This design was run with a modified .lib file in place of the original IHP SG13G2 PDK's. Gate delays, capacitances and power were changed (see the excerpt below), so these are not the results of the original IHP SG13G2. The PDK's .lef, .gds and wire RC files are unchanged.

--- config.mk ---
export PLATFORM = ihp-sg13g2
export DESIGN_NAME = alu_iterative_flat
export DESIGN_NICKNAME = d
export VERILOG_FILES = /design/src/rtl/alu_pkg.sv /design/src/rtl/alu_iterative_if.sv /design/src/rtl/alu_slice.sv /design/src/rtl/alu_iterative.sv /design/src/flat_wrapper.sv
export SDC_FILE = /design/constraint.sdc
export NUM_CORES = 1
export LEC_CHECK = 0
export BUFFER_PORTS_ARGS = -buffer_cell sg13g2_buf_2
export CAP_MARGIN = 20
export CORE_AREA = 18 18 169 172
export DETAILED_ROUTE_END_ITERATION = 10
export DIE_AREA = 0 0 187 190
export LIB_FILES = /design/modified/sg13g2_stdcell_typ_1p20V_25C.lib
export PLACE_DENSITY = 0.79
export SYNTH_ARGS = -nofsm -noshare
export SYNTH_HDL_FRONTEND = slang
export SYNTH_SLANG_ARGS = --single-unit
export TNS_END_PERCENT = 50
--- constraint.sdc ---
create_clock -name clk -period 1.7 [get_ports clk]
set_input_delay 0.34 -clock clk [delete_from_list [all_inputs] [get_ports clk]]
set_output_delay 0.34 -clock clk [all_outputs]
set_load 0.05 [all_outputs]
--- src/rtl/alu_pkg.sv ---
// Opcodes, FSM encoding and flag bundle shared by the iterative ALU and its slice.
package alu_pkg;

  typedef enum logic [2:0] {
    OP_AND = 3'b000,
    OP_OR  = 3'b001,
    OP_ADD = 3'b010,
    OP_NOR = 3'b100,
    OP_SUB = 3'b110,
    OP_SLT = 3'b111
  } op_e;

  typedef enum logic [1:0] {
    ST_IDLE = 2'd0,
    ST_RUN  = 2'd1,
    ST_DONE = 2'd2
  } state_e;

  typedef struct packed {
    logic cout;
    logic overflow;
    logic zero;
  } flags_t;

  // SUB and SLT run the adder as A + ~B + 1.
  function automatic logic op_binv(input logic [2:0] op);
    return (op == OP_SUB) || (op == OP_SLT);
  endfunction

  function automatic logic op_arith(input logic [2:0] op);
    return (op == OP_ADD) || op_binv(op);
  endfunction

endpackage

--- src/rtl/alu_iterative_if.sv ---
// Request/response bundle of the iterative ALU; master issues operations, slave computes them.
interface alu_iterative_if #(
  parameter int WIDTH = 32
);
  logic             in_valid;
  logic             in_ready;
  logic [2:0]       op;
  logic [WIDTH-1:0] a_in;
  logic [WIDTH-1:0] b_in;
  logic             out_valid;
  logic             out_ready;
  logic [WIDTH-1:0] result;
  logic             cout;
  logic             overflow;
  logic             zero;

  modport master (
    output in_valid, op, a_in, b_in, out_ready,
    input  in_ready, out_valid, result, cout, overflow, zero
  );

  modport slave (
    input  in_valid, op, a_in, b_in, out_ready,
    output in_ready, out_valid, result, cout, overflow, zero
  );
endinterface

--- src/rtl/alu_slice.sv ---
// Combinational SLICE-bit ALU slice, zero latency, no flow control.
// Exposes the carry into its top bit so the caller can derive signed overflow.
module alu_slice
  import alu_pkg::*;
#(
  parameter int SLICE = 8
) (
  input  logic [SLICE-1:0] a,
  input  logic [SLICE-1:0] b,
  input  logic             cin,
  input  logic             binv,
  input  logic [2:0]       op,
  output logic [SLICE-1:0] y,
  output logic             cout,
  output logic             c_msb
);

  logic [SLICE-1:0] bb;
  logic [SLICE-1:0] low;
  logic [SLICE-1:0] sum;

  // Low bits are added separately so the carry into the top bit is visible.
  always_comb begin
    bb    = binv ? ~b : b;
    low   = {1'b0, a[SLICE-2:0]} + {1'b0, bb[SLICE-2:0]} + {{(SLICE-1){1'b0}}, cin};
    c_msb = low[SLICE-1];
    sum   = {a[SLICE-1] ^ bb[SLICE-1] ^ c_msb, low[SLICE-2:0]};
    cout  = (a[SLICE-1] & bb[SLICE-1]) | (c_msb & (a[SLICE-1] ^ bb[SLICE-1]));
  end

  always_comb begin
    y = '0;
    case (op)
      OP_AND:                 y = a & b;
      OP_OR:                  y = a | b;
      OP_NOR:                 y = ~(a | b);
      OP_ADD, OP_SUB, OP_SLT: y = sum;
      default:                y = '0;
    endcase
  end

endmodule

--- src/rtl/alu_iterative.sv ---
// Iterative ALU: one SLICE-bit slice per cycle, result valid N+1 cycles after accept.
// Single operation in flight; result held in DONE until out_ready, in_ready only in IDLE.
module alu_iterative
  import alu_pkg::*;
#(
  parameter int WIDTH = 32,
  parameter int SLICE = 8
) (
  input logic            clk,
  input logic            rst_n,
  alu_iterative_if.slave bus
);

  localparam int N  = WIDTH / SLICE;
  localparam int CW = (N > 1) ? $clog2(N) : 1;

  state_e                 state_q;
  state_e                 state_d;
  logic [2:0]             op_q;
  logic [WIDTH-1:0]       a_q;
  logic [WIDTH-1:0]       b_q;
  logic [WIDTH-1:0]       acc_q;
  logic [WIDTH-1:0]       result_q;
  logic [CW-1:0]          cnt_q;
  logic                   carry_q;
  logic                   c_msb_q;
  logic                   res_vld_q;
  flags_t                 flags_q;

  logic                   accept;
  logic                   slice_en;
  logic                   finish;
  logic                   release_res;
  logic                   last_slice;
  logic                   binv;
  logic [SLICE-1:0]       s_y;
  logic                   s_cout;
  logic                   s_cmsb;
  logic [WIDTH+SLICE-1:0] acc_shift;
  logic [WIDTH-1:0]       fin_result;
  flags_t                 fin_flags;

  assign binv       = op_binv(op_q);
  assign last_slice = (cnt_q == CW'(N - 1));
  assign accept     = bus.in_valid && bus.in_ready;
  assign acc_shift  = {s_y, acc_q};

  // Operands shift down so the active slice is always the low SLICE bits.
  alu_slice #(.SLICE(SLICE)) u_slice (
    .a     (a_q[SLICE-1:0]),
    .b     (b_q[SLICE-1:0]),
    .cin   (carry_q),
    .binv  (binv),
    .op    (op_q),
    .y     (s_y),
    .cout  (s_cout),
    .c_msb (s_cmsb)
  );

  always_ff @(posedge clk or negedge rst_n) begin
    if (!rst_n) state_q <= ST_IDLE;
    else        state_q <= state_d;
  end

  always_comb begin
    state_d = state_q;
    unique case (state_q)
      ST_IDLE: if (bus.in_valid) state_d = ST_RUN;
      ST_RUN:  if (last_slice) state_d = ST_DONE;
      ST_DONE: if (res_vld_q && bus.out_ready) state_d = ST_IDLE;
      default: state_d = ST_IDLE;
    endcase
  end

  // The first DONE cycle folds the last carries into flags; that is the +1 of the latency.
  always_comb begin
    bus.in_ready = 1'b0;
    slice_en     = 1'b0;
    finish       = 1'b0;
    release_res  = 1'b0;
    case (state_q)
      ST_IDLE: bus.in_ready = 1'b1;
      ST_RUN:  slice_en = 1'b1;
      ST_DONE: begin
        finish      = !res_vld_q;
        release_res = res_vld_q && bus.out_ready;
      end
      default: ;
    endcase
  end

  always_ff @(posedge clk or negedge rst_n) begin
    if (!rst_n) begin
      op_q    <= '0;
      a_q     <= '0;
      b_q     <= '0;
      acc_q   <= '0;
      cnt_q   <= '0;
      carry_q <= 1'b0;
      c_msb_q <= 1'b0;
    end else if (accept) begin
      op_q    <= bus.op;
      a_q     <= bus.a_in;
      b_q     <= bus.b_in;
      acc_q   <= '0;
      cnt_q   <= '0;
      carry_q <= op_binv(bus.op);
      c_msb_q <= 1'b0;
    end else if (slice_en) begin
      a_q     <= a_q >> SLICE;
      b_q     <= b_q >> SLICE;
      acc_q   <= acc_shift[WIDTH+SLICE-1:SLICE];
      carry_q <= s_cout;
      c_msb_q <= s_cmsb;
      cnt_q   <= cnt_q + CW'(1);
    end
  end

  // SLT is "A-B negative" corrected for overflow, i.e. the true signed compare.
  always_comb begin
    fin_flags.cout     = op_arith(op_q) ? carry_q : 1'b0;
    fin_flags.overflow = op_arith(op_q) ? (c_msb_q ^ carry_q) : 1'b0;
    fin_result         = acc_q;
    if (op_q == OP_SLT) begin
      fin_result = {{(WIDTH-1){1'b0}}, acc_q[WIDTH-1] ^ fin_flags.overflow};
    end
    fin_flags.zero = (fin_result == '0);
  end

  always_ff @(posedge clk or negedge rst_n) begin
    if (!rst_n) begin
      res_vld_q <= 1'b0;
      result_q  <= '0;
      flags_q   <= '0;
    end else if (finish) begin
      res_vld_q <= 1'b1;
      result_q  <= fin_result;
      flags_q   <= fin_flags;
    end else if (release_res) begin
      res_vld_q <= 1'b0;
    end
  end

  assign bus.out_valid = res_vld_q;
  assign bus.result    = result_q;
  assign bus.cout      = flags_q.cout;
  assign bus.overflow  = flags_q.overflow;
  assign bus.zero      = flags_q.zero;

endmodule

--- src/flat_wrapper.sv ---
// flat-port wrapper written by rule: the top's interface ports become plain ports
module alu_iterative_flat import alu_pkg::*;
#(
  parameter int WIDTH = 32,
  parameter int SLICE = 8
)
  (clk, rst_n, bus_in_valid, bus_op, bus_a_in, bus_b_in, bus_out_ready, bus_in_ready, bus_out_valid, bus_result, bus_cout, bus_overflow, bus_zero);
  alu_iterative_if #(.WIDTH(WIDTH)) bus_i ();
  input logic clk;
  input logic rst_n;
  input wire logic [$bits(bus_i.in_valid)-1:0] bus_in_valid;
  input wire logic [$bits(bus_i.op)-1:0] bus_op;
  input wire logic [$bits(bus_i.a_in)-1:0] bus_a_in;
  input wire logic [$bits(bus_i.b_in)-1:0] bus_b_in;
  input wire logic [$bits(bus_i.out_ready)-1:0] bus_out_ready;
  output wire logic [$bits(bus_i.in_ready)-1:0] bus_in_ready;
  output wire logic [$bits(bus_i.out_valid)-1:0] bus_out_valid;
  output wire logic [$bits(bus_i.result)-1:0] bus_result;
  output wire logic [$bits(bus_i.cout)-1:0] bus_cout;
  output wire logic [$bits(bus_i.overflow)-1:0] bus_overflow;
  output wire logic [$bits(bus_i.zero)-1:0] bus_zero;
  assign bus_i.in_valid = bus_in_valid;
  assign bus_i.op = bus_op;
  assign bus_i.a_in = bus_a_in;
  assign bus_i.b_in = bus_b_in;
  assign bus_i.out_ready = bus_out_ready;
  assign bus_in_ready = bus_i.in_ready;
  assign bus_out_valid = bus_i.out_valid;
  assign bus_result = bus_i.result;
  assign bus_cout = bus_i.cout;
  assign bus_overflow = bus_i.overflow;
  assign bus_zero = bus_i.zero;
  alu_iterative #(.WIDTH(WIDTH), .SLICE(SLICE)) u_core (.clk(clk), .rst_n(rst_n), .bus(bus_i));
endmodule
--- ihp-sg13g2_excerpts/config.mk ---
# From ihp-sg13g2/config.mk (excerpt)
# The design's config.mk overrides what is set with ?=.
export DONT_USE_CELLS += \
sg13g2_lgcp_1 \
sg13g2_sighold \
sg13g2_slgcp_1 \
sg13g2_dfrbp_2
export CORE_MARGIN ?= 17.5
export PLACE_DENSITY ?= 0.65
export MIN_ROUTING_LAYER    ?= Metal2
export MAX_ROUTING_LAYER    ?= Metal5
--- ihp-sg13g2_excerpts/tech.lef ---
# From ihp-sg13g2/lef/sg13g2_tech.lef (excerpt)
LAYER Metal2
  TYPE ROUTING ;
  DIRECTION VERTICAL ;
  PITCH 0.48 ;
  WIDTH 0.20 ;
END Metal2
LAYER Metal3
  TYPE ROUTING ;
  DIRECTION HORIZONTAL ;
  PITCH 0.42 ;
  WIDTH 0.20 ;
END Metal3
LAYER Metal4
  TYPE ROUTING ;
  DIRECTION VERTICAL ;
  PITCH 0.48 ;
  WIDTH 0.20 ;
END Metal4
LAYER Metal5
  TYPE ROUTING ;
  DIRECTION HORIZONTAL ;
  PITCH 0.42 ;
  WIDTH 0.20 ;
END Metal5
# From ihp-sg13g2/lef/sg13g2_stdcell.lef (excerpt)
SITE CoreSite
  CLASS CORE ;
  SIZE 0.48 BY 3.78 ;
END CoreSite
--- ihp-sg13g2_excerpts/setRC.tcl ---
# From ihp-sg13g2/setRC.tcl (excerpt)
# kohm/um and pF/um, for estimates until the routed wires are extracted.
set_layer_rc -layer Metal2 -resistance 2.53519E-03 -capacitance 1.69121E-04
set_layer_rc -layer Metal3 -resistance 1.54329E-03 -capacitance 1.82832E-04
set_layer_rc -layer Metal4 -resistance 6.31424E-04 -capacitance 1.66454E-04
set_layer_rc -layer Metal5 -resistance 6.84051E-04 -capacitance 8.57431E-05
set_wire_rc -signal -resistance 2.07259E-03 -capacitance 1.73072E-04
set_wire_rc -clock -resistance 2.48603E-03 -capacitance 1.44812E-04
--- ihp-sg13g2_excerpts/modified/cells.lib ---
/* modified .lib: these are not the original PDK's values */
/* An excerpt, not the whole library; the values are the modified ones that the flow read. It holds,
   for a selection of cell families, the type with the most total area after synthesis of run 1. It
   also covers part of the worst setup path after synthesis of run 1. Delay tables are given for
   some arcs of that path, cut to the rows and columns near its slews and loads. Of an arc's
   conditions, only those that set its delay on the path are kept. The other tables are samples, cut
   to their first index points. Other cells, attributes and tables are omitted. */
/* /design/modified/sg13g2_stdcell_typ_1p20V_25C.lib (modified) */
library (sg13g2_stdcell_typ_1p20V_25C) {
  delay_model : table_lookup;
  capacitive_load_unit (1,pf);
  leakage_power_unit : "1pW";
  time_unit : "1ns";
  voltage_unit : "1V";
  input_threshold_pct_fall : 50;
  input_threshold_pct_rise : 50;
  nom_voltage : 1.2;
  output_threshold_pct_fall : 50;
  output_threshold_pct_rise : 50;
  slew_lower_threshold_pct_fall : 20;
  slew_lower_threshold_pct_rise : 20;
  slew_upper_threshold_pct_fall : 80;
  slew_upper_threshold_pct_rise : 80;
  power_lut_template (POWER_7x7ds1) {
    variable_1 : input_transition_time;
    variable_2 : total_output_net_capacitance;
  }
  lu_table_template (TIMING_DELAY_7x7ds1) {
    variable_1 : input_net_transition;
    variable_2 : total_output_net_capacitance;
  }
  power_lut_template (passive_POWER_7x1ds1) {
    variable_1 : input_transition_time;
  }
  cell (sg13g2_a221oi_1) {
    area : 14.5152;
    pin (Y) {
      direction : "output";
      function : "!((A1*A2)+(B1*B2)+C1)";
      timing () {
        related_pin : "A1";
        timing_sense : negative_unate;
        timing_type : combinational;
        when : "(A2 * B1 * !B2 * !C1)";
        cell_rise (TIMING_DELAY_7x7ds1) {
          index_1 ("0.0966, 0.174");
          index_2 ("0.001, 0.0234");
          values ( \
            "0.0770281, 0.192546", \
            "0.0882423, 0.205629" \
          );
        }
      }
    }
    pin (A1) {
      direction : "input";
      capacitance : 0.00323354;
    }
    pin (A2) {
      direction : "input";
      capacitance : 0.00327269;
    }
    pin (B1) {
      direction : "input";
      capacitance : 0.00318774;
    }
    pin (B2) {
      direction : "input";
      capacitance : 0.00329244;
    }
    pin (C1) {
      direction : "input";
      capacitance : 0.00311293;
    }
  }
  cell (sg13g2_a22oi_1) {
    area : 10.8486;
    cell_leakage_power : 56.9346;
    pin (Y) {
      direction : "output";
      function : "!((A1*A2)+(B1*B2))";
      internal_power () {
        related_pin : "B2";
        rise_power (POWER_7x7ds1) {
          index_1 ("0.0186, 0.0966, 0.174");
          index_2 ("0.001, 0.0234, 0.039");
          values ( \
            "0.0052959, 0.00579598, 0.00577184", \
            "0.00475396, 0.00533322, 0.00545687", \
            "0.00486121, 0.0052935, 0.00527603" \
          );
        }
      }
    }
    pin (A1) {
      direction : "input";
      capacitance : 0.00338293;
    }
    pin (A2) {
      direction : "input";
      capacitance : 0.0033743;
    }
    pin (B1) {
      direction : "input";
      capacitance : 0.00331128;
    }
    pin (B2) {
      direction : "input";
      capacitance : 0.00328678;
    }
  }
  cell (sg13g2_and2_1) {
    area : 9.072;
    cell_leakage_power : 96.327;
    pin (X) {
      direction : "output";
      function : "(A*B)";
    }
    pin (A) {
      direction : "input";
      capacitance : 0.00249171;
    }
    pin (B) {
      direction : "input";
      capacitance : 0.0024854;
    }
  }
  cell (sg13g2_and2_2) {
    area : 10.8864;
    pin (X) {
      direction : "output";
      function : "(A*B)";
      timing () {
        related_pin : "B";
        timing_sense : positive_unate;
        timing_type : combinational;
        cell_rise (TIMING_DELAY_7x7ds1) {
          index_1 ("0.0186, 0.0966");
          index_2 ("0.001, 0.0468");
          values ( \
            "0.0768797, 0.146154", \
            "0.106788, 0.17669" \
          );
        }
      }
    }
    pin (A) {
      direction : "input";
      capacitance : 0.00248787;
    }
    pin (B) {
      direction : "input";
      capacitance : 0.00250216;
    }
  }
  cell (sg13g2_buf_1) {
    area : 7.2576;
    cell_leakage_power : 43.0236;
    pin (X) {
      direction : "output";
      function : "A";
    }
    pin (A) {
      direction : "input";
      capacitance : 0.00203705;
    }
  }
  cell (sg13g2_buf_8) {
    area : 23.5872;
    pin (X) {
      direction : "output";
      function : "A";
      timing () {
        related_pin : "A";
        timing_sense : positive_unate;
        timing_type : combinational;
        cell_rise (TIMING_DELAY_7x7ds1) {
          index_1 ("0.0186, 0.0966");
          index_2 ("0.001, 0.1872");
          values ( \
            "0.0486072, 0.111979", \
            "0.0815003, 0.145895" \
          );
        }
      }
    }
    pin (A) {
      direction : "input";
      capacitance : 0.0077092;
    }
  }
  cell (sg13g2_dfrbpq_1) {
    area : 48.9888;
    cell_leakage_power : 234.837;
    pin (Q) {
      direction : "output";
      function : "IQ";
      timing () {
        related_pin : "CLK";
        timing_sense : non_unate;
        timing_type : rising_edge;
        cell_rise (TIMING_DELAY_7x7ds1) {
          index_1 ("0.0186, 0.0966");
          index_2 ("0.001, 0.0234, 0.039");
          values ( \
            "0.143807, 0.203832, 0.243682", \
            "0.178372, 0.238926, 0.278883" \
          );
        }
      }
    }
    pin (CLK) {
      direction : "input";
      capacitance : 0.00301895;
      internal_power () {
        rise_power (passive_POWER_7x1ds1) {
          index_1 ("0.0186, 0.0966");
          values ( \
            "0.0157969, 0.0152445" \
          );
        }
      }
    }
    pin (D) {
      direction : "input";
      capacitance : 0.00154739;
    }
    pin (RESET_B) {
      direction : "input";
      capacitance : 0.00554446;
    }
    ff (IQ,IQN) {
      clear : "RESET_B'";
      clocked_on : "CLK";
      next_state : "D";
    }
  }
  cell (sg13g2_inv_1) {
    area : 5.4432;
    cell_leakage_power : 50.4026;
    pin (Y) {
      direction : "output";
      function : "!(A)";
      timing () {
        related_pin : "A";
        timing_sense : negative_unate;
        timing_type : combinational;
        cell_rise (TIMING_DELAY_7x7ds1) {
          index_1 ("0.0186, 0.0966");
          index_2 ("0.001, 0.0234, 0.039");
          values ( \
            "0.0111049, 0.0458443, 0.069194", \
            "0.02151, 0.0687847, 0.0930647" \
          );
        }
      }
    }
    pin (A) {
      direction : "input";
      capacitance : 0.0028101;
    }
  }
  cell (sg13g2_mux2_1) {
    area : 18.144;
    cell_leakage_power : 128.096;
    pin (X) {
      direction : "output";
      function : "(!S*A0)+(S*A1)";
      timing () {
        related_pin : "S";
        timing_sense : negative_unate;
        timing_type : combinational;
        when : "(A0 * !A1)";
        cell_fall (TIMING_DELAY_7x7ds1) {
          index_1 ("0.0186, 0.0966");
          index_2 ("0.001, 0.0234");
          values ( \
            "0.0970249, 0.143279", \
            "0.120394, 0.166598" \
          );
        }
      }
    }
    pin (A0) {
      direction : "input";
      capacitance : 0.00278055;
    }
    pin (A1) {
      direction : "input";
      capacitance : 0.00288461;
    }
    pin (S) {
      direction : "input";
      capacitance : 0.00505031;
    }
  }
  cell (sg13g2_nand2_1) {
    area : 7.2576;
    cell_leakage_power : 30.0609;
    pin (Y) {
      direction : "output";
      function : "!(A*B)";
      internal_power () {
        related_pin : "B";
        rise_power (POWER_7x7ds1) {
          index_1 ("0.0186, 0.0966");
          index_2 ("0.001, 0.0234");
          values ( \
            "0.00226342, 0.00243461", \
            "0.00208641, 0.00227666" \
          );
        }
      }
    }
    pin (A) {
      direction : "input";
      capacitance : 0.00291479;
    }
    pin (B) {
      direction : "input";
      capacitance : 0.0030079;
    }
  }
  cell (sg13g2_nand4_1) {
    area : 10.8864;
    pin (Y) {
      direction : "output";
      function : "!(A*B*C*D)";
      timing () {
        related_pin : "B";
        timing_sense : negative_unate;
        timing_type : combinational;
        cell_fall (TIMING_DELAY_7x7ds1) {
          index_1 ("0.0186, 0.0966");
          index_2 ("0.001, 0.0234, 0.039");
          values ( \
            "0.0641009, 0.224278, 0.334379", \
            "0.0873941, 0.253103, 0.363743" \
          );
        }
      }
    }
    pin (A) {
      direction : "input";
      capacitance : 0.00289974;
    }
    pin (B) {
      direction : "input";
      capacitance : 0.00304044;
    }
    pin (C) {
      direction : "input";
      capacitance : 0.00305936;
    }
    pin (D) {
      direction : "input";
      capacitance : 0.00302933;
    }
  }
  cell (sg13g2_nor2_1) {
    area : 7.2576;
    cell_leakage_power : 65.5096;
    pin (Y) {
      direction : "output";
      function : "!(A+B)";
      timing () {
        related_pin : "A";
        timing_sense : negative_unate;
        timing_type : combinational;
        cell_rise (TIMING_DELAY_7x7ds1) {
          index_1 ("0.0186, 0.0966");
          index_2 ("0.001, 0.0234");
          values ( \
            "0.0239103, 0.0985627", \
            "0.037398, 0.116303" \
          );
        }
      }
    }
    pin (A) {
      direction : "input";
      capacitance : 0.00297987;
    }
    pin (B) {
      direction : "input";
      capacitance : 0.00286068;
    }
  }
  cell (sg13g2_o21ai_1) {
    area : 9.072;
    cell_leakage_power : 58.2544;
    pin (Y) {
      direction : "output";
      function : "!((A1+A2)*B1)";
      timing () {
        related_pin : "A1";
        timing_sense : negative_unate;
        timing_type : combinational;
        cell_fall (TIMING_DELAY_7x7ds1) {
          index_1 ("0.0186, 0.0966, 0.174");
          index_2 ("0.001, 0.0234");
          values ( \
            "0.0449524, 0.137142", \
            "0.0710158, 0.171258", \
            "0.0871894, 0.200109" \
          );
        }
      }
    }
    pin (A1) {
      direction : "input";
      capacitance : 0.0032704;
    }
    pin (A2) {
      direction : "input";
      capacitance : 0.00324038;
    }
    pin (B1) {
      direction : "input";
      capacitance : 0.00311334;
    }
  }
  cell (sg13g2_or2_1) {
    area : 9.072;
    cell_leakage_power : 47.1069;
    pin (X) {
      direction : "output";
      function : "(A+B)";
      timing () {
        related_pin : "A";
        timing_sense : positive_unate;
        timing_type : combinational;
        cell_rise (TIMING_DELAY_7x7ds1) {
          index_1 ("0.0186, 0.0966");
          index_2 ("0.001, 0.0234");
          values ( \
            "0.0512937, 0.11133", \
            "0.0851127, 0.145625" \
          );
        }
      }
    }
    pin (A) {
      direction : "input";
      capacitance : 0.00244406;
    }
    pin (B) {
      direction : "input";
      capacitance : 0.00227415;
    }
  }
  cell (sg13g2_xnor2_1) {
    area : 14.5152;
    cell_leakage_power : 130.494;
    pin (Y) {
      direction : "output";
      function : "!(A^B)";
      timing () {
        related_pin : "B";
        timing_sense : non_unate;
        timing_type : combinational;
        cell_rise (TIMING_DELAY_7x7ds1) {
          index_1 ("0.0186, 0.0966");
          index_2 ("0.001, 0.0234");
          values ( \
            "0.0391262, 0.149574", \
            "0.0626145, 0.179465" \
          );
        }
      }
    }
    pin (A) {
      direction : "input";
      capacitance : 0.004385;
    }
    pin (B) {
      direction : "input";
      capacitance : 0.00396888;
    }
  }
}
(results with the modified .lib)
* Yosys cells after proc, flatten, opt, wreduce, memory -nomap -nowiden
Cells that the tools add are included.
** Cells by class
- $add $sub $neg :: 3
- Equal/unequal tests :: 13
- Multiplexer cells :: 27
- Bitwise operators :: 11
- Reduce and logical (&&, ||, !) cells :: 13
** Operators with widths (count)
- $mux 32 :: 7
- $logic_not 32->1 :: 1
- $pmux 8 s4 :: 1
- $not 8->8 :: 2
- $eq 3x3->1 const B :: 5
- $mux 1 :: 12
- $mux 2 :: 5
- $add 7x7->8 :: 1
- $add 8x1->8 :: 1
- $and 8x8->8 :: 1
- $mux 8 :: 1
- $or 8x8->8 :: 1
- $pmux 2 s3 :: 1
- $eq 2x2->1 const B :: 2
- $ne 2x1->1 const B :: 2
- $reduce_bool 2->1 :: 2
- $xor 1x1->1 :: 4
- $eq 3x1->1 const B :: 1
- $eq 3x2->1 const B :: 1
- $logic_not 3->1 :: 1
- $logic_or 1x1->1 :: 3
- $reduce_and 3->1 :: 1
- $reduce_or 3->1 :: 1
- $add 2x1->2 const B :: 1
- other kinds (7) :: 9
** Storage, ports and cells
- Register bits :: 141
- Bits of input ports :: 71
- Output and inout bits :: 37

* Longest topological paths before layout
Gate-level depths: netlist of run 1.
- Depth after elaboration :: 9
- Gate-level depth with buffers :: 13
- Mapped depth without buffers :: 9

* Hierarchy
A second synthesis of run 1 with hierarchy kept.
** Unflattened totals
- Cell total of the unflattened synthesis :: 778
- Area total of the unflattened synthesis :: 12742.9 um2
** By module, submodules not included
- alu_iterative :: instances 1, cells each 592, area each 10861.6 um2
- alu_slice :: instances 1, cells each 186, area each 1881.3 um2

* Least setup slack after synthesis of run 1
OpenSTA, ideal clock, no wires.
- Path kind :: register -> register
- Start point :: register u_core.op_q[1]
- End point :: register u_core.acc_q[29]
- Setup time :: 112 ps
- Data arrival time :: 1254 ps
- Data required time :: 1588 ps
- Slack :: 334 ps
- Cell stages (with the launch flop) :: 13
- Path buffers :: 3
- Path through :: dfrbpq_1 -> buf_8 -> and2_2 -> buf_8 -> xnor2_1 -> o21ai_1 -> o21ai_1 -> buf_2 -> nand4_1 -> a221oi_1 -> mux2_1 -> o21ai_1 -> o21ai_1
** On the way
- Longest elaborated chain between the ends :: 8
- Elaborated cells between the ends (all ways) :: 14
** Ends and longest elaborated chain
- start, declared :: line alu_iterative.sv:19 : logic [2:0] op_q;
- start signal, assigned :: line alu_iterative.sv:102 : op_q <= bus.op;
- $eq 3x3->1 :: line alu_pkg.sv:27, alu_slice.sv:33
- $logic_or 1x1->1 :: line alu_pkg.sv:27 : return (op == OP_SUB) || (op == OP_SLT);
- $mux 8 :: line alu_slice.sv:24 : bb = binv ? ~b : b;
- $add 7x7->8 :: line alu_slice.sv:25 : low = {1'b0, a[SLICE-2:0]} + {1'b0, bb[SLICE-2:0]} + {{(SLICE-1){1'b0}}, cin};
- $add 8x1->8 :: line alu_slice.sv:25
- $pmux 8 s4 * :: line alu_slice.sv:33 : case (op)
- $mux 32 * :: line alu_iterative.sv:109 : end else if (slice_en) begin
- $mux 32 * :: line alu_iterative.sv:101 : end else if (accept) begin
- end signal, assigned :: line alu_iterative.sv:112 : acc_q <= acc_shift[WIDTH+SLICE-1:SLICE];
- end, declared :: line alu_iterative.sv:22 : logic [WIDTH-1:0] acc_q;
Every way passes the cells marked *; elsewhere a longest branch is shown, timed or not. The select of a mux whose other input is x is not followed.
A chain may end at the register's enable or synchronous reset.

* Worst setup path in the final report of run 1
Same ends and word-level chain as after synthesis.

* Cells and area after synthesis of run 1, for the excerpt's cell types
** Instances and area
- dfrbpq_1 :: count 141, area 6907.4 um2
- a22oi_1 :: count 88, area 954.7 um2
- nand2_1 :: count 131, area 950.7 um2
- o21ai_1 :: count 87, area 789.3 um2
- buf_1 :: count 64, area 464.5 um2
- inv_1 :: count 76, area 413.7 um2
- xnor2_1 :: count 17, area 246.8 um2
- nor2_1 :: count 28, area 203.2 um2
- mux2_1 :: count 8, area 145.2 um2
- and2_1 :: count 15, area 136.1 um2
- a221oi_1 :: count 7, area 101.6 um2
- nand4_1 :: count 7, area 76.2 um2
- buf_8 :: count 3, area 70.8 um2
- or2_1 :: count 4, area 36.3 um2
- and2_2 :: count 1, area 10.9 um2
- types not in the excerpt (14) :: count 142, area 1438.8 um2
- total :: count 819, area 12946.0 um2

* Cell delays on the worst setup path before layout of run 1
OpenSTA, ideal clock, no wires.
** Launch
- Path kind :: register -> register
- Launch clock arrival :: 0.0000 ns
** Arc by arc
- dfrbpq_1 :: arc CLK -> Q, edges rise -> rise, input transition 0.0000 ns, load 0.0078 pF, arc delay 0.1538 ns, arrival at the output 0.1538 ns
- buf_8 :: arc A -> X, edges rise -> rise, input transition 0.0399 ns, load 0.0160 pF, arc delay 0.0627 ns, arrival at the output 0.2166 ns
- and2_2 :: arc B -> X, edges rise -> rise, input transition 0.0196 ns, load 0.0078 pF, arc delay 0.0876 ns, arrival at the output 0.3042 ns
- buf_8 :: arc A -> X, edges rise -> rise, input transition 0.0313 ns, load 0.0311 pF, arc delay 0.0642 ns, arrival at the output 0.3684 ns
- xnor2_1 :: arc B -> Y, edges rise -> rise, input transition 0.0256 ns, load 0.0129 pF, arc delay 0.1002 ns, arrival at the output 0.4686 ns
- o21ai_1 :: arc A1 -> Y, edges rise -> fall, input transition 0.1141 ns, load 0.0061 pF, arc delay 0.0982 ns, arrival at the output 0.5668 ns
- o21ai_1 :: arc A2 -> Y, edges fall -> rise, input transition 0.0628 ns, load 0.0024 pF, arc delay 0.0826 ns, arrival at the output 0.6494 ns
- buf_2 :: arc A -> X, edges rise -> rise, input transition 0.0651 ns, load 0.0176 pF, arc delay 0.0905 ns, arrival at the output 0.7400 ns
- nand4_1 :: arc B -> Y, edges rise -> fall, input transition 0.0424 ns, load 0.0095 pF, arc delay 0.1325 ns, arrival at the output 0.8724 ns
- a221oi_1 :: arc A1 -> Y, edges fall -> rise, input transition 0.1295 ns, load 0.0079 pF, arc delay 0.1177 ns, arrival at the output 0.9902 ns
- mux2_1 :: arc S -> X, edges rise -> fall, input transition 0.0953 ns, load 0.0032 pF, arc delay 0.1245 ns, arrival at the output 1.1147 ns
- o21ai_1 :: arc A1 -> Y, edges fall -> rise, input transition 0.0250 ns, load 0.0034 pF, arc delay 0.0836 ns, arrival at the output 1.1983 ns
- o21ai_1 :: arc A2 -> Y, edges rise -> fall, input transition 0.0711 ns, load 0.0016 pF, arc delay 0.0558 ns, arrival at the output 1.2541 ns
** End of the path
- Data arrival time :: 1.2541 ns
- Data required time :: 1.5882 ns
- Slack :: 0.3341 ns

(results with the modified .lib)
==> results of run 1 <==
[final cells by class]
| class | instances | area, sq um |
|---|---|---|
| Fill cell | 1013 | 6982 |
| Clock buffer | 62 | 1693 |
| Inverter | 76 | 413.7 |
| Multi-Input combinational cell | 530 | 5042 |
| Timing Repair Buffer | 213 | 1751 |
| Sequential cell | 141 | 6907 |
[cell usage after synthesis (3+ instances only)]
library cell,instances
buf_1,64
a22oi_1,88
nor2b_1,8
xor2_1,5
xnor2_1,17
buf_2,4
nand2b_1,10
nand3_1,49
or2_1,4
nand4_1,7
a21oi_1,23
nand2_1,131
nor2_1,28
nor4_1,9
nor3_1,5
mux2_1,8
a21o_1,18
and2_1,15
dfrbpq_1,141
and3_1,4
nand3b_1,4
o21ai_1,87
inv_1,76
a221oi_1,7
buf_8,3
[worst paths after layout]
kind	start	to
max	u_core.op_q[1]	u_core.acc_q[29]
min	bus_a_in[24]	u_core.a_q[24]
max reg2reg	u_core.op_q[1]	u_core.acc_q[29]
min reg2reg	u_core.bus.result[31]	u_core.bus.result[31]
max in group asynchronous	rst_n	u_core.bus.result[6]
min in group asynchronous	rst_n	u_core.acc_q[18]
[per-stage QoR]
stage                     hold WS [ns]  setup slack, ns
after global placement          0.2370           0.1744
after floorplan                 0.2279           0.3341
final                           0.1862          0.09179
after CTS                       0.1640           0.1143
after global routing            0.1638         0.004287
after detailed placement        0.2360           0.1292
[worst register-to-register path: stages, from the launching register on]
cell	delay [ns]
dfrbpq_1	0.22
nand2_2	0.14
xnor2_1	0.13
and2_1	0.08
o21ai_1	0.26
nand4_1	0.24
a221oi_1	0.14
mux2_1	0.13
o21ai_1	0.10
o21ai_1	0.06
[flip-flops by register name (all words and copies together) (netlist names), 2 cells and up]
name / count
u_core.state_q: 2
u_core.op_q: 3
u_core.cnt_q: 2
u_core.a_q: 32
u_core.bus.result: 32
u_core.b_q: 32
u_core.acc_q: 32
[kinds of logic (layout without fill, tap and decap cells)]
| family | after synthesis | after routing | share of synthesized area |
|---|---|---|---|
| and+or+nand+nor | 276 | 276 | 0.1759 |
| AOI/OAI and AO/OA | 224 | 224 | 0.1775 |
| buffers and inverters | 148 | 351 | 0.07722 |
| DFF | 141 | 141 | 0.5336 |
| xor gates and xnor gates | 22 | 22 | 0.02467 |
| muxes | 8 | 8 | 0.01121 |
[power by group]
part	switching (mW)	internal [mW]	total, mW
Clock	1.17	3.63	4.80
Combinational	3.29	2.84	6.13
Sequential	0.724	9.27	9.99
[routing by layer]
| layer | vias up | wire (um) | share of wire |
|---|---|---|---|
| Metal5 | - | 5 | 0.00019 |
| Metal4 | 2 | 1192 | 0.046 |
| Metal3 | 197 | 11480 | 0.44 |
| Metal2 | 2859 | 13410 | 0.51 |
| Metal1 | 3307 | - | - |
==> flow_summary.json, run 1 <==
{
  "synthDominantAreaCellType": "dfrbpq_1",
  "first_iter_violations": 354,
  "final_net_count": 1082,
  "post_cts_hold_buffer_count": 0,
  "finish.instance_area_sq_um": 15810,
  "finalWirelength_um": 26100,
  "vias": 6365,
  "h-tree-depth": 5,
  "die_w_um": 187,
  "antenna_left": 0,
  "placed_area_sq_um": 14110,
  "cts-buffers-inserted": 49,
  "slew_viol_final": 0,
  "grt_pass1_vias": 6351,
  "clkSinkCount": 141,
  "portBuffers": 107,
  "power.density_cell_area_nw_per_um2": 1323,
  "setup-tns-final_ns": 0,
  "worst_ep_required_time_ns": 1.89,
  "outcome": "finished, violations left",
  "final_min_period_ns": 1.608,
  "layout_worst_path_cycle_share": 0.9460,
  "final_cells": 1022,
  "synthFlopType": "dfrbpq_1",
  "fmax_mhz": 621.8,
  "layout-drive-gt1-share": 0.1742,
  "synth-warning-count": 1,
  "drc": 0,
  "n_antenna_cell": 0,
  "p_total_mw": 20.92,
  "critical_path_type": "flop to flop",
  "worst_endpoint_data_arrival_time_ns": 1.80,
  "max_fanout_violation_count": 1,
  "clk-insertion-delay-late_ns": 0.30,
  "min_path_cells": 3,
  "most_frequent_standard_cell_in_the_layout_excluding_fill_and_tap_cells": "dfrbpq_1",
  "fp.coreArea_sq_um": 22790,
  "clock_tree_from_tritoncts": "built",
  "place_inst": 960,
  "mappedNetlistArea_sq_um": 12950,
  "ir_worst_vdd_mv": 18.77,
  "clock_skew_ns": 0.009551,
  "timing.critical_path.max_delay_family": "compound AO/OA/AOI/OAI gates",
  "cpPeakStageDelay_ns": 0.26,
  "synth_top_area_share": 0.5336,
  "seq_area_frac_synth": 0.5336,
  "grt_antenna_before_repair": 0,
  "routabilityCongestion": 0.5519,
  "ctsLongestPathBuffers": 3,
  "postSynthNetCount": 890,
  "detail_route.first_pass.iterations": 4,
  "worstSetupPathDepth": 9,
  "crit_buf_inv": 0,
  "worstPathCellList": "nand2_2, xnor2_1, and2_1, o21ai_1, nand4_1, a221oi_1, mux2_1, o21ai_1, o21ai_1",
  "grt.total_usage": 0.09835,
  "hold_path_class": "primary input to flop",
  "crit_path_frequent_cell": "o21ai_1",
  "setup.reg_to_reg.worst_slack_ns": 0.09,
  "globalRoutemetal2Util": 0.2431,
  "ctsResizeCount": 0,
  "area_delta_synth_final_pct": 22.07,
  "tapcell.inserted": 0,
  "die-height_um": 190,
  "fp-row-count": 40,
  "detail_route.vias_per_cell": 6.228,
  "ios": 108,
  "dp_hpwl_um": 19700,
  "grt_first_pass_wirelength_um": 41070,
  "avgRoutedWirePerCell_um": 25.53,
  "setup.worst_path.start_class": "flop",
  "postLayoutCoreUtil": 0.6936,
  "final_setup_vio_count": 0,
  "cap_viol_max_count": 0,
  "fp.dieArea_sq_um": 35530,
  "syn_inst": 819,
  "synth-seq-cells": 141,
  "grt_start_max_net_pins": 17,
  "initial_utilization": 0.5682,
  "crit_path_max_fanout": 8,
  "post_synth_num_cell_types": 29,
  "final_hold_viol_count": 0,
  "clk_root_buffer_cell": "buf_8",
  "grt.busiest_layer": "Metal2",
  "post-cts-setup-buffers": 0,
  "violated_checks": "fanout limit",
  "grt.overflow.total": 0,
  "globalRoutemetal3Util": 0.1567,
  "post_synthesis_mean_instance_area_sq_um": 15.81,
  "endpoint_kind": "flop",
  "maxSlewHeadroom": 0.8740,
  "power_leakage_nw": 357.3,
  "grt_setup_unrepaired": "no",
  "cts.reportedPaths.clkPinSlew_ns": 0.02,
  "grt_util_metal4": 0.001600,
  "most-common-layout-cells": "dfrbpq_1 (141), nand2_1 (131), buf_2 (113), buf_1 (100), a22oi_1 (88)",
  "worstRegToRegCells": 9,
  "worst-slew-pin-transition_ns": 0.3160,
  "cpMaxStageDelayCell": "o21ai_1",
  "synth_top_cells_by_area": "dfrbpq_1 (53%), a22oi_1 (7.4%), nand2_1 (7.3%), o21ai_1 (6.1%), buf_1 (3.6%)"
}
Power figures use the tool's default switching activity.
==> inputs of run 2 (changes only) <==
--- a/config.mk
+++ b/config.mk
@@ -7,9 +7,9 @@
 export LEC_CHECK = 0
 export BUFFER_PORTS_ARGS = -buffer_cell sg13g2_buf_2
 export CAP_MARGIN = 20
-export CORE_AREA = 18 18 169 172
+export CORE_AREA = 18 18 187 156
 export DETAILED_ROUTE_END_ITERATION = 10
-export DIE_AREA = 0 0 187 190
+export DIE_AREA = 0 0 205 174
 export LIB_FILES = /design/modified/sg13g2_stdcell_typ_1p20V_25C.lib
 export PLACE_DENSITY = 0.79
 export SYNTH_ARGS = -nofsm -noshare
(results with the modified .lib)
==> flow_summary.json, run 2 (synthesis results as in run 1) <==
{
  "outcome": "finished, violations left",
  "violated_checks": "fanout limit",
  "final_hold_viol_count": 0,
  "worstRegToRegCells": 9,
  "grt_first_pass_wirelength_um": 43660,
  "sequentialPowerShare": 0.474,
  "fillCellCount": 1052,
  "clk_root_buffer_cell": "buf_8",
  "detail_route.vias_per_cell": 6.361,
  "drc": 0,
  "n_antenna_cell": 0,
  "dp_hpwl_um": 20520,
  "maxSlewHeadroom": 0.8659,
  "min_path_cells": 3,
  "ctsResizeCount": 0,
  "vias": 6501,
  "grt_start_max_net_pins": 17,
  "worst_ep_required_time_ns": 1.89,
  "internal_power_mw": 15.72,
  "p_total_mw": 21.06,
  "layout-drive-gt1-share": 0.1683,
  "antenna_left": 0,
  "power_leakage_nw": 361.1,
  "finalWirelength_um": 27900,
  "max_fanout_violation_count": 1,
  "crit_path_frequent_cell": "o21ai_1",
  "metal4_length_um": 1235,
  "routabilityCongestion": 0.5314,
  "area_delta_synth_final_pct": 21.98,
  "grt.overflow.total": 0,
  "power.density_cell_area_nw_per_um2": 1333,
  "crit_buf_inv": 0,
  "final_min_period_ns": 1.570,
  "setup.reg_to_reg.worst_slack_ns": 0.13,
  "post_cts_hold_buffer_count": 0,
  "clock_skew_ns": 0.008647,
  "clock_tree_from_tritoncts": "built",
  "die_w_um": 205,
  "metal3_wirelength_um": 12740,
  "worstPathCellList": "and2_2, xnor2_1, xnor2_1, o21ai_1, nand4_1, a221oi_1, mux2_1, o21ai_1, o21ai_1",
  "cpMaxStageDelayCell": "nand4_1",
  "layout_worst_path_cycle_share": 0.9234,
  "avgRoutedWirePerCell_um": 27.30,
  "timing.critical_path.max_delay_family": "compound AO/OA/AOI/OAI gates",
  "most-common-layout-cells": "dfrbpq_1 (141), nand2_1 (131), buf_2 (107), buf_1 (106), a22oi_1 (88)",
  "switchingPower_mw": 5.345,
  "grt_pass1_vias": 6557,
  "detail_route.wirelength.metal2_um": 13910,
  "final_net_count": 1082,
  "worst_endpoint_data_arrival_time_ns": 1.76,
  "crit_path_max_fanout": 7,
  "cap_viol_max_count": 0,
  "most_frequent_standard_cell_in_the_layout_excluding_fill_and_tap_cells": "dfrbpq_1",
  "final_setup_vio_count": 0,
  "cts-buffers-inserted": 49,
  "fp.coreArea_sq_um": 22930,
  "setup-tns-final_ns": 0,
  "ios": 108,
  "critical_path_type": "flop to flop",
  "grt_antenna_before_repair": 0,
  "clk-insertion-delay-late_ns": 0.30,
  "ctsLongestPathBuffers": 3,
  "portBuffers": 107,
  "terminating_pin_of_the_worst_hold_path": "u_core.b_q[28]",
  "worst-slew-pin-transition_ns": 0.3363,
  "power_share_of_the_clock_group": 0.230,
  "crit-reg2reg-capture": "u_core.acc_q[29]",
  "h-tree-depth": 5,
  "swShare": 0.2537,
  "min-delay-start": "bus_b_in[28]",
  "post-cts-setup-buffers": 0,
  "die-height_um": 174,
  "gate_power_share": 0.296,
  "endpoint_kind": "flop",
  "clkSinkCount": 141,
  "top_signal_layer_used": "Metal5",
  "first_iter_violations": 448,
  "grt_setup_unrepaired": "no",
  "hold_path_class": "primary input to flop",
  "fmax_mhz": 637.0,
  "setup.worst_path.start_class": "flop",
  "initial_utilization": 0.5648,
  "detail_route.first_pass.iterations": 5,
  "slew_viol_final": 0,
  "ir_worst_vdd_mv": 16.52,
  "r2r-start": "u_core.op_q[1]",
  "grt.total_usage": 0.1044,
  "fp-row-count": 36,
  "tapcell.inserted": 0,
  "cts.reportedPaths.clkPinSlew_ns": 0.02,
  "fp.dieArea_sq_um": 35670,
  "cpPeakStageDelay_ns": 0.23
}
run 2: changes by cell type in the layout (fill, tap and decap cells not counted):
cell,change
buf_1,+6
buf_2,-6
run 2: how the worst max path moves through the flow:
stage	cells past startpoint	end	slack, ns	start
after CTS	9	u_core.acc_q[29]	0.18	u_core.op_q[1]
after global routing	10	u_core.acc_q[31]	0.04	u_core.op_q[1]
after global placement	9	u_core.acc_q[29]	0.27	u_core.op_q[1]
after floorplan	12	u_core.acc_q[29]	0.33	u_core.op_q[1]
after detailed placement	9	u_core.acc_q[29]	0.19	u_core.op_q[1]
final	9	u_core.acc_q[29]	0.13	u_core.op_q[1]
run 2: metal layers:
metal   up-vias  global-route usage
Metal1     3316                   -
Metal2     2943              0.2555
Metal3      236              0.1699
Metal4        6            0.001490
Metal5        -                   0
run 2: power by group through the flow:
stage               clock network [mW]  registers (mW)  logic, mW
floorplan                            0            10.2       4.42
global placement                     0            9.97       5.96
detailed placement                   0            10.0       6.08
CTS                               4.86            9.97       6.19
global route                      5.03            10.1       6.79
finish                            4.85            9.98       6.24
run 2: cell type report:
class	count	area, sq um	share of cell area
Clock buffer	62	1693	0.1072
Inverter	76	413.7	0.02619
Multi-Input combinational cell	530	5042	0.3192
Sequential cell	141	6907	0.4373
Timing Repair Buffer	213	1740	0.1102
run 2: worst min-delay path: cells and delay by family:
kind	cells	cell delay [ns]
compound gates	1	0.05
buf+inv	2	0.07
run 2: metrics by stage:
stage          std cells  area, sq um  utilization  hold WS (ns)  setup slack (ns)
6_report            1022        15800       0.6890        0.1808            0.1302
5_1_grt             1022        15800       0.6890        0.1506           0.03932
4_1_cts             1022        15800       0.6890        0.1668            0.1761
3_5_place_dp         960        14100       0.6151        0.2376            0.1937
3_3_place_gp         960        14100       0.6151        0.2358            0.2723
2_1_floorplan        819        12950            -        0.2279            0.3341
==> inputs of run 3 (changes only) <==
--- a/config.mk
+++ b/config.mk
@@ -7,11 +7,11 @@
 export LEC_CHECK = 0
 export BUFFER_PORTS_ARGS = -buffer_cell sg13g2_buf_2
 export CAP_MARGIN = 20
-export CORE_AREA = 18 18 187 156
+export CORE_AREA = 18 18 181 152
 export DETAILED_ROUTE_END_ITERATION = 10
-export DIE_AREA = 0 0 205 174
+export DIE_AREA = 0 0 199 170
 export LIB_FILES = /design/modified/sg13g2_stdcell_typ_1p20V_25C.lib
-export PLACE_DENSITY = 0.79
+export PLACE_DENSITY = 0.84
 export SYNTH_ARGS = -nofsm -noshare
 export SYNTH_HDL_FRONTEND = slang
 export SYNTH_SLANG_ARGS = --single-unit
==> constraint.sdc (replaced) <==
create_clock -name clk -period 1.9 [get_ports clk]
set_input_delay 0.38 -clock clk [delete_from_list [all_inputs] [get_ports clk]]
set_output_delay 0.38 -clock clk [all_outputs]
set_load 0.05 [all_outputs]
(results with the modified .lib)
==> flow_summary.json, run 3 (synthesis results as in run 1) <==
{
  "placed_area_sq_um": 14100,
  "outcome": "finished, violations left",
  "p_total_mw": 18.94,
  "area_delta_synth_final_pct": 21.97,
  "n_antenna_cell": 0,
  "detail_route.first_pass.iterations": 6,
  "clkSinkCount": 141,
  "setup-tns-final_ns": 0,
  "finish.instance_area_sq_um": 15790,
  "post_cts_hold_buffer_count": 0,
  "metal3_wirelength_um": 12390,
  "final_min_period_ns": 1.681,
  "maxSlewHeadroom": 0.8782,
  "max_fanout_violation_count": 1,
  "detail_route.wirelength.metal2_um": 14150,
  "cts-buffers-inserted": 49,
  "tapcell.inserted": 0,
  "detail_route.vias_per_cell": 6.499,
  "clock_skew_ns": 0.004883,
  "final_setup_vio_count": 0,
  "grt_first_pass_wirelength_um": 44170,
  "fmax_mhz": 595.0,
  "drc": 0,
  "vias": 6629,
  "ctsLongestPathBuffers": 3,
  "grt_start_max_net_pins": 17,
  "grt.overflow.total": 0,
  "ctsResizeCount": 0,
  "final_net_count": 1080,
  "worst_ep_required_time_ns": 2.08,
  "most_frequent_standard_cell_in_the_layout_excluding_fill_and_tap_cells": "dfrbpq_1",
  "clk_root_buffer_cell": "buf_8",
  "first_iter_violations": 468,
  "setup.worst_path.start_class": "flop",
  "layout_worst_path_cycle_share": 0.8846,
  "ios": 108,
  "violated_checks": "fanout limit",
  "grt.total_usage": 0.1114,
  "worst_endpoint_data_arrival_time_ns": 1.86,
  "routabilityCongestion": 0.5396,
  "h-tree-depth": 5,
  "endpoint_kind": "flop",
  "critical_path_type": "flop to flop",
  "most-common-layout-cells": "dfrbpq_1 (141), nand2_1 (131), buf_2 (110), buf_1 (100), a22oi_1 (88)",
  "clk-insertion-delay-late_ns": 0.30,
  "dp_hpwl_um": 20260,
  "slew_viol_final": 0,
  "die-height_um": 170,
  "antenna_left": 0,
  "grt_setup_unrepaired": "no",
  "cts.reportedPaths.clkPinSlew_ns": 0.02,
  "power.density_cell_area_nw_per_um2": 1199,
  "finalWirelength_um": 28310,
  "fp-row-count": 35,
  "die_w_um": 199,
  "grt_antenna_before_repair": 0,
  "worst-slew-pin-transition_ns": 0.3055,
  "post-cts-setup-buffers": 0,
  "crit_path_max_fanout": 8,
  "power_leakage_nw": 304.0,
  "metal4_length_um": 1685,
  "avgRoutedWirePerCell_um": 27.76,
  "top_signal_layer_used": "Metal5",
  "final_hold_viol_count": 0,
  "initial_utilization": 0.6015,
  "layout-drive-gt1-share": 0.1725,
  "fp.coreArea_sq_um": 21530,
  "ir_worst_vdd_mv": 16.51,
  "fp.dieArea_sq_um": 33830,
  "portBuffers": 107,
  "grt_pass1_vias": 6668,
  "cap_viol_max_count": 0,
  "hold_path_class": "primary input to flop",
  "clock_tree_from_tritoncts": "built"
}
run 3: cell types whose count changed in the layout (fill, tap and decap cells not counted), sizes merged:
cell  delta
buf      -2
run 3: power by group:
part | switching [mW] | internal, mW
clock | 1.08 | 3.25
combinational | 3.14 | 2.54
sequential | 0.647 | 8.29
run 3: stage by stage:
step,setup WS [ns],std cells,hold slack [ns],util
after floorplan,0.5341,819,0.2279,-
after global placement,0.3852,958,0.2359,0.6550
after detailed placement,0.3011,958,0.2377,0.6550
after CTS,0.2851,1020,0.2119,0.7337
after global routing,0.1165,1020,0.2060,0.7337
final,0.2193,1020,0.2279,0.7337
run 3: cell type report:
class                   count  area (sq um)
fillers                   882          5734
inverters                  76         413.7
repair buffers            211          1738
multi-input cells         530          5042
clock buffers              62          1693
flip-flops and latches    141          6907
run 3: final timing paths:
| kind | endpoint | slack, ns | from | cells past startpoint |
|---|---|---|---|---|
| setup / recovery | u_core.acc_q[31] | 0.22 | u_core.op_q[1] | 11 |
| hold / removal | u_core.b_q[28] | 0.23 | bus_b_in[28] | 3 |
| setup reg to reg | u_core.acc_q[31] | 0.22 | u_core.op_q[1] | 11 |
| hold reg to reg | u_core.bus.result[15] | 0.24 | u_core.bus.result[15] | 2 |
| max in group asynchronous | u_core.acc_q[3] | 1.08 | rst_n | 4 |
| min in group asynchronous | u_core.b_q[17] | 0.40 | rst_n | 2 |
run 3: critical path, cell delays in order, from the launching register on:
cell	delay, ns
dfrbpq_1	0.17
buf_1	0.13
nand2_2	0.16
xnor2_1	0.14
and2_1	0.09
o21ai_1	0.18
buf_1	0.14
nand4_1	0.15
nand3_1	0.15
and3_1	0.13
o21ai_1	0.05
a221oi_1	0.07
run 3: layer usage:
layer   vias to the layer above  global-route usage
Metal5                        -           0.0004156
Metal4                       13            0.004753
Metal3                      329              0.1742
Metal2                     2975              0.2783
Metal1                     3312                   -
